`src/rtl/ksa_controller.sv`:
```
// ksa_controller: RC4 S-array setup (identity fill, then key-scheduling swaps) driving a registered-address 256x8 RAM.
module ksa_controller #(
  parameter int KEY_BYTES = 3
) (
  input  logic                   clk,
  input  logic                   rst,
  input  logic                   start,
  input  logic [KEY_BYTES*8-1:0] secret_key,
  output logic [7:0]             mem_addr,
  output logic [7:0]             mem_data,
  output logic                   mem_wren,
  input  logic [7:0]             mem_q,
  output logic                   busy,
  output logic                   done
);
  localparam int KW = (KEY_BYTES > 1) ? $clog2(KEY_BYTES) : 1;
  typedef enum logic [3:0] {IDLE, INIT, RD_I, LT_I, RD_J, LT_J, WR_I, WR_J, DONE} state_t;
  state_t state_q, state_d;
  logic [7:0] i_q, i_d, j_q, j_d, si_q, si_d, sj_q, sj_d;
  logic [KW-1:0] k_q, k_d;
  logic [7:0] key_bytes [KEY_BYTES];
  for (genvar g = 0; g < KEY_BYTES; g++) begin : g_key
    assign key_bytes[g] = secret_key[(KEY_BYTES-1-g)*8 +: 8];
  end
  always_ff @(posedge clk) begin
    if (rst) begin
      state_q <= IDLE;
      i_q     <= '0;
      j_q     <= '0;
      k_q     <= '0;
      si_q    <= '0;
      sj_q    <= '0;
    end else begin
      state_q <= state_d;
      i_q     <= i_d;
      j_q     <= j_d;
      k_q     <= k_d;
      si_q    <= si_d;
      sj_q    <= sj_d;
    end
  end
  always_comb begin
    state_d = state_q;
    i_d     = i_q;
    j_d     = j_q;
    k_d     = k_q;
    si_d    = si_q;
    sj_d    = sj_q;
    case (state_q)
      IDLE, DONE: if (start) begin
        state_d = INIT;
        i_d     = '0;
        j_d     = '0;
        k_d     = '0;
      end
      INIT: begin
        i_d     = i_q + 8'd1;
        state_d = (i_q == 8'hff) ? RD_I : INIT;
      end
      RD_I: state_d = LT_I;
      LT_I: begin
        si_d    = mem_q;
        j_d     = j_q + mem_q + key_bytes[k_q];
        state_d = RD_J;
      end
      RD_J: state_d = LT_J;
      LT_J: begin
        sj_d    = mem_q;
        state_d = WR_I;
      end
      WR_I: state_d = WR_J;
      WR_J: begin
        k_d     = (k_q == KW'(KEY_BYTES-1)) ? '0 : k_q + KW'(1);
        i_d     = i_q + 8'd1;
        state_d = (i_q == 8'hff) ? DONE : RD_I;
      end
      default: state_d = IDLE;
    endcase
  end
  always_comb begin
    mem_addr = (state_q inside {INIT, RD_I, LT_I, WR_I}) ? i_q :
               (state_q inside {RD_J, LT_J, WR_J}) ? j_q : 8'd0;
    mem_data = (state_q == INIT) ? i_q : (state_q == WR_I) ? sj_q : (state_q == WR_J) ? si_q : 8'd0;
    mem_wren = state_q inside {INIT, WR_I, WR_J};
    busy     = !(state_q inside {IDLE, DONE});
    done     = state_q == DONE;
  end
endmodule
```
`config.mk`:
```
export PLATFORM = ihp-sg13g2
export DESIGN_NAME = ksa_controller
export DESIGN_NICKNAME = d
export VERILOG_FILES = /design/src/rtl/ksa_controller.sv
export SDC_FILE = /design/constraint.sdc
export NUM_CORES = 1
export LEC_CHECK = 0
export ABC_AREA = 1
export BUFFER_PORTS_ARGS = -buffer_cell sg13g2_buf_2
export CORE_MARGIN = 22
export CORE_UTILIZATION = 57
export CTS_CLUSTER_DIAMETER = 100
export DETAILED_ROUTE_END_ITERATION = 7
export PLACE_DENSITY = 0.86
export SYNTH_ARGS = -nofsm -noshare
export SYNTH_HDL_FRONTEND = slang
export SYNTH_SLANG_ARGS = --single-unit
```
`constraint.sdc`:
```
create_clock -name clk -period 1.65 [get_ports clk]
set_input_delay 0.165 -clock clk [delete_from_list [all_inputs] [get_ports clk]]
set_output_delay 0.165 -clock clk [all_outputs]
set_load 0.05 [all_outputs]
```
# Word-level counts from Yosys, hierarchy flattened
# Index checks and enable logic that the tools add are counted.
[classes]
add_sub_neg = 4
mul = 0
div = 0
order_cmp = 1
eq_ne = 11
shifts = 0
mux = 18
n_bitwise = 1
reduce_logical = 14
[ops]
columns = ["cell", "count"]
rows = [
  ["$mux W8", 8],
  ["$pmux W4 S8", 1],
  ["$pmux W8 S2", 2],
  ["$add A8 B8 Y8", 2],
  ["$bmux W8 S2", 1],
  ["$eq A4 B3 Y1 const B", 4],
  ["$add A8 B1 Y8 const B", 1],
  ["$eq A4 B2 Y1 const B", 2],
  ["$eq A8 B8 Y1 const B", 1],
  ["$mux W4", 2],
  ["$reduce_bool A2 Y1", 4],
  ["$mux W2", 3],
  ["$reduce_and A2 Y1", 3],
  ["$reduce_bool A3 Y1", 2],
  ["$eq A4 B1 Y1 const B", 1],
  ["$eq A4 B4 Y1 const B", 1],
  ["$logic_not A4 Y1", 1],
  ["$pmux W2 S2", 1],
  ["$reduce_bool A4 Y1", 1],
  ["$reduce_or A2 Y1", 2],
  ["$ge A3 B3 Y1 const B", 1],
  ["$not A2 Y3", 1],
  ["$add A2 B1 Y2 const B", 1],
  ["$eq A2 B2 Y1 const B", 1],
  ["other kinds (2)", 2],
]
[word_totals]
reg_bits = 38
latchBits = 0
ramBits = 0
mem_bits_ro = 0
inputBits = 35
out_inout_bits = 19
word_cells = 55
mem_count = 0

# Depth between registers and ports, before layout
# Gate-level depths: netlist of the first run.
[logic_depth]
depth_word = 6
depth_mapped = 20
mapped_depth_nobuf = 20

# Worst setup path before layout of the first run
# OpenSTA, ideal clock, no wires.
[synth_timing]
path_kind = "reg2reg"
startpoint = "register k_q[1]"
endpoint = "register j_q[7]"
setup_time_ns = 0.126
arrival_time_ns = 1.314
required_ns = 1.524
slack_ns = 0.210
path_stages_with_launch = 15
n_path_buf = 0
synth_period_minus_slack_ns = 1.440
path_cell_list = "dfrbpq_1 -> inv_4 -> nor2_2 -> inv_1 -> o21ai_1 -> xor2_1 -> xor2_1 -> nand2_2 -> nand2_2 -> nand2_2 -> nand2_2 -> nand2_2 -> nand3_1 -> nand3_1 -> a21oi_1"
[synth_via]
elab_chain_cells = 6
[synth_rtl]
columns = ["item", "line", "rtl"]
rows = [
  ["start: declaration", "20", "logic [KW-1:0] k_q, k_d;"],
  ["start signal: assignment", "37", "k_q <= k_d;"],
  ["$not A2 Y3 (not written as such)", "63", "j_d = j_q + mem_q + key_bytes[k_q];"],
  ["$bmux W8 S2", "63", ""],
  ["$mux W8 (not written as such) (2 in a row)", "63", ""],
  ["$add A8 B8 Y8", "63", ""],
  ["$pmux W8 S2", "49", "case (state_q)"],
  ["end signal: assignment", "36", "j_q <= j_d;"],
  ["end: declaration", "19", "logic [7:0] i_q, i_d, j_q, j_d, si_q, si_d, sj_q, sj_d;"],
]
# No other way between the ends. The select of a mux whose other input is x is not followed.
# A chain may end at the register's enable or synchronous reset.

# Worst setup path after layout of the first run
# Same ends and word-level chain as after synthesis.

==> impl_metrics.tcl, run 1 <==
set metrics [dict create \
    status "finished clean" \
    finalCritPeriodShare 0.967 \
    die_x_um 134 \
    dieArea_um2 17900 \
    ant_nets 0 \
    grt_pass1_wl_um 15500 \
    antenna_found_initial 0 \
    fin_crit_ns 1.60 \
    antennaDiodeCount 0 \
    final_max_slew_viol_count 0 \
    mostFrequentLayoutCells "nand2_1 (80), buf_2 (55), inv_1 (47), o21ai_1 (47), a21oi_1 (47)" \
    syn2layout_area_growth_pct 22.2 \
    holdWs_ns 0.121 \
    final_cell_area_um2 5640 \
    num_rows 23 \
    crit_arrival_ns 1.70 \
    leakage_nw 162 \
    io_buffers 53 \
    critPathCaptureType "flop" \
    wl_metal3_um 4470 \
    vdd_ir_drop_max_v 0.00282 \
    grt_use_total 0.0773 \
    synth_cell_types 24 \
    synth_warnings 1 \
    drt_iter0_markers 191 \
    regToRegSetupSlack_ns 0.05 \
    synth_area_um2 4610 \
    cts_sinks 38 \
    drcViolationCount 0 \
    seq_area_frac_synth 0.404 \
    power_mw 1.87 \
    firstDrtPassIters 4 \
    highest-signal-layer "Metal4" \
    htreeDepth 3 \
    die_h_um 134 \
    regArea_um2 1870 \
    n_tap_cell 0 \
    cpMostUsedCell "nand2_2" \
    clk_pin_slew_worst_paths_ns 0.04 \
    insertion_delay_ns 0.23 \
    crit_fanout 5 \
    core-area_um2 7800 \
    fmax_ghz 0.627 \
    grt_max_degree 9 \
    metal4WireLength_um 486 \
    wl_metal2_um 4890 \
    vias 2654 \
    cts_root_buffer "buf_4" \
    dp_cells 461 \
    power_density_nw_per_um2 332 \
    initial_core_util 0.591 \
    crit_path_start_kind "flop" \
    via_per_inst 5.53 \
    multi_input_area_um2 2420 \
    clock_tree.buffer_depth 2 \
    cts_tree "done" \
    dpl_cell_area_um2 5410 \
    gp_congestion 0.548 \
    max_slew_margin 0.838 \
    routed_wl_um 9850 \
    grt_overflow_total 0 \
    max_stage_delay_ns 0.23 \
    worstPathRequired_ns 1.75 \
    synth_seq_cells 38 \
    maxCapViolations 0 \
    fillers 388 \
    setup_viol 0 \
    critPathSlowestCell "dfrbpq_2" \
    drv_fanout 0 \
    worstHoldPathType "primary input to flop" \
    hold_violations 0 \
    ios 54 \
    cts_made_buffers 9 \
    grt_setup_unrepaired "true" \
    num-nets-final 515 \
    path_cells "inv_4 -> nor2_2 -> inv_2 -> o21ai_1 -> buf_1 -> nand2_1 -> o21ai_1 -> xor2_1 -> nand2_2 -> nand2_2 -> nand2_2 -> nand3_1 -> nand3_1 -> a21oi_1" \
    first_global_vias 2621 \
    crit_type "flop to flop" \
    instances_no_fill 480 \
    worst_pin_slew_ns 0.406 \
    drive_gt1_frac 0.185 \
    tns_ns 0 \
    syn_avg_cell_area_um2 12.7 \
    hpwl_um 7940 \
    wl_per_cell_um 20.5 \
    finClkSkew_ns 0.00565 \
    layout_commonest_cell "nand2_1" \
    syn_inst 364 \
]
[critical path: cells and delay by family, from the launching register on]
family	cells	cell delay (ns)
xor gates and xnor gates	1	0.22
and+or+nand+nor	7	0.49
DFF	1	0.23
AOI/OAI and AO/OA	3	0.30
buffers and inverters	3	0.23
[routing by layer]
layer / track usage / vias to the layer above
Metal5: 0 / -
Metal4: 0.000533 / 0
Metal3: 0.125 / 86
Metal2: 0.192 / 1156
Metal1: - / 1412
[layout make-up]
| cell class | instances | area share |
|---|---|---|
| clock buffers | 9 | 0.0232 |
| tie cells | 38 | 0.0489 |
| flip-flops and latches | 38 | 0.331 |
| clock inverters | 2 | 0.00193 |
| repair buffers | 78 | 0.118 |
| inverters | 48 | 0.0480 |
| multi-input cells | 267 | 0.429 |
[where the power goes]
group          internal, mW  switching [mW]
clock                 0.203           0.211
combinational        0.0743           0.131
sequential             1.25         0.00366
[flip-flops by register name, indices dropped and copies added (netlist names)]
name	count
i_q	8
k_q	2
sj_q	8
state_q	4
si_q	8
j_q	8
[synth_stat cells]
| cell | count | area [µm²] |
|---|---|---|
| nand2_1 | 84 | 610 |
| a21oi_1 | 47 | 426 |
| o21ai_1 | 47 | 426 |
| inv_1 | 46 | 250 |
| dfrbpq_1 | 38 | 1860 |
| nor2_1 | 15 | 109 |
| nand3_1 | 14 | 127 |
| nand2_2 | 12 | 131 |
| xor2_1 | 11 | 160 |
| buf_1 | 9 | 65.3 |
| a22oi_1 | 7 | 75.9 |
| nor3_1 | 7 | 63.5 |
| xnor2_1 | 7 | 102 |
| nand2b_1 | 6 | 54.4 |
| nor2_2 | 3 | 32.7 |
| a221oi_1 | 2 | 29.0 |
| nor2b_1 | 2 | 18.1 |
| a21o_1 | 1 | 12.7 |
| and3_1 | 1 | 12.7 |
| buf_2 | 1 | 9.07 |
| inv_2 | 1 | 7.26 |
| inv_4 | 1 | 10.9 |
| nand4_1 | 1 | 10.9 |
| tiehi | 1 | 7.26 |
[repair_timing]
item / in CTS / in global routing
hold buffers: 0 / 0
setup endpoints to repair: 0 / 7
gates resized for setup: 0 / 9
setup buffers: 0 / 8
[path summary, 6_finish.rpt]
path,startpoint,end,cells after the start
setup / recovery,k_q[1],j_q[7],14
setup reg to reg,k_q[1],j_q[7],14
hold / removal,mem_q[7],si_q[7],3
hold reg to reg,sj_q[3],sj_q[3],2
[cell families (layout without fill, tap and decap cells)]
kind of cell | count (synthesis) | count (layout) | share of synthesized area
compound gates | 104 | 104 | 0.210
xor+xnor | 18 | 18 | 0.0567
buf+inv | 58 | 137 | 0.0744
flops | 38 | 38 | 0.404
other cells | 1 | 38 | 0.00157
simple gates | 145 | 145 | 0.253
[through the flow]
stage / worst slack (ns) / util
global route: -0.0761 / 0.722
detailed placement: 0.0352 / 0.694
floorplan: 0.210 / -
global placement: 0.101 / 0.694
finish: 0.0549 / 0.722
CTS: 0.0183 / 0.712
Note: power is estimated with default switching activity, not from simulation.
==> run 2: changes to the inputs <==
--- a/config.mk
+++ b/config.mk
@@ -9,9 +9,10 @@
 export BUFFER_PORTS_ARGS = -buffer_cell sg13g2_buf_2
 export CORE_MARGIN = 22
 export CORE_UTILIZATION = 57
-export CTS_CLUSTER_DIAMETER = 100
+export CTS_CLUSTER_DIAMETER = 150
 export DETAILED_ROUTE_END_ITERATION = 7
 export PLACE_DENSITY = 0.86
+export REMOVE_ABC_BUFFERS = 1
 export SYNTH_ARGS = -nofsm -noshare
 export SYNTH_HDL_FRONTEND = slang
 export SYNTH_SLANG_ARGS = --single-unit
==> run 2 against run 1 <==
Against the previous run: largest power group unchanged; critical path type unchanged; largest cell class unchanged; hold slack improved by 0.0076 ns; final cell count increased by 1.0%; die area did not move.
==> impl_metrics.tcl, run 2 (synthesis results as in run 1) <==
set metrics [dict create \
    status "finished clean" \
    critPathCaptureType "flop" \
    firstDrtPassIters 4 \
    via_per_inst 5.55 \
    maxCapViolations 0 \
    syn2layout_area_growth_pct 23.0 \
    dpl_cell_area_um2 5420 \
    crit_fanout 5 \
    antennaDiodeCount 0 \
    n_tap_cell 0 \
    drcViolationCount 0 \
    gp_congestion 0.540 \
    worstPathRequired_ns 1.75 \
    dieArea_um2 17900 \
    worstHoldPathType "primary input to flop" \
    wl_per_cell_um 22.0 \
    hold_violations 0 \
    clk_pin_slew_worst_paths_ns 0.04 \
    hold_buffers 0 \
    power_mw 1.87 \
    cts_tree "done" \
    regToRegStartpoint "k_q[1]" \
    initial_core_util 0.591 \
    antenna_found_initial 0 \
    core-area_um2 7800 \
    die_x_um 134 \
    clock_tree.buffer_depth 2 \
    path_cells "inv_4 -> nor2_2 -> nand2_2 -> nand2_2 -> nand2b_1 -> nand2_1 -> nand2_2 -> o21ai_1 -> nand2_1 -> nand2_2 -> nand2_2 -> nand2_2 -> nand2_2 -> nand2_2 -> nand2_2 -> nand3_1 -> nand3_1 -> a21oi_1" \
    vias 2693 \
    leakage_nw 156 \
    routed_wl_um 10700 \
    finalCritPeriodShare 0.967 \
    insertion_delay_ns 0.23 \
    crit_path_start_kind "flop" \
    drv_fanout 0 \
    ant_nets 0 \
    die_h_um 134 \
    final_max_slew_viol_count 0 \
    layout_commonest_cell "nand2_1" \
    io_buffers 53 \
    grt_max_degree 9 \
    fmax_ghz 0.627 \
    vdd_ir_drop_max_v 0.00523 \
    drt_iter0_markers 100 \
    max_slew_margin 0.840 \
    num_rows 23 \
    final_util 0.727 \
    finClkSkew_ns 0.00578 \
    grt_pass1_wl_um 16500 \
    cts_root_buffer "buf_4" \
    cts_sinks 38 \
    fin_crit_ns 1.59 \
    grt_overflow_total 0 \
    min_from "mem_q[7]" \
    final_cell_area_um2 5670 \
    worst_pin_slew_ns 0.401 \
    grt_setup_unrepaired "true" \
    max_stage_delay_ns 0.22 \
    cpMostUsedCell "nand2_2" \
    grt_use_total 0.0828 \
    drive_gt1_frac 0.177 \
    power_density_nw_per_um2 330 \
    critPathSlowestCell "dfrbpq_2" \
    htreeDepth 3 \
    critPathLaunch "k_q[1]" \
    hpwl_um 8670 \
    crit_type "flop to flop" \
    ios 54 \
    num-nets-final 520 \
    crit_arrival_ns 1.69 \
    setup_viol 0 \
    first_global_vias 2700 \
    cts_made_buffers 9 \
    mostFrequentLayoutCells "nand2_1 (84), buf_2 (53), inv_1 (47), o21ai_1 (47), a21oi_1 (47)" \
]
-- run 2: metal layers --
metal	vias up	wire length, µm	GRT usage
Metal5	-	0	0
Metal2	1200	5560	0.212
Metal1	1424	-	-
Metal3	69	4670	0.130
Metal4	0	433	0
-- run 2: worst paths after layout --
kind	endpoint	slack (ns)	depth (start not counted)
setup / recovery	j_q[7]	0.06	18
hold / removal	si_q[7]	0.13	3
setup reg to reg	j_q[7]	0.06	18
hold reg to reg	sj_q[1]	0.29	2
-- run 2: cell type report --
cell class	instances	area [µm²]
clock buffer	9	131
clock inverter	2	10.9
fill	397	2130
inverter	48	270
multi-input combinational	267	2410
sequential	38	1870
tie	38	276
timing repair buffer	83	713
-- run 2: what timing repair did --
item	in CTS	in global routing
pin swaps	0	9
setup buffers	0	12
gates resized for setup	1	7
endpoints found under the setup margin	4	8
-- run 2: critical path: cells and delay by family, from the launching register on --
kind            cells  cell delay [ns]
simple gates       15             0.96
compound gates      2             0.25
buf+inv             1             0.04
flops               1             0.22
-- run 2: where the power goes --
| group | total (mW) | switching, mW | internal, mW |
|---|---|---|---|
| clock network | 0.418 | 0.215 | 0.203 |
| registers | 1.25 | 0.00352 | 1.25 |
| logic | 0.204 | 0.131 | 0.0727 |
-- run 2: through the flow --
| step | instances | setup TNS [ns] | hold WS (ns) | setup WS, ns |
|---|---|---|---|---|
| final | 485 | 0 | 0.128 | 0.0552 |
| after global routing | 485 | -0.172 | 0.125 | -0.101 |
| after floorplan | 391 | 0 | 0.218 | 0.155 |
| after CTS | 473 | 0 | 0.120 | 0.00759 |
| after global placement | 462 | 0 | 0.275 | 0.116 |
| after detailed placement | 462 | 0 | 0.281 | 0.0265 |
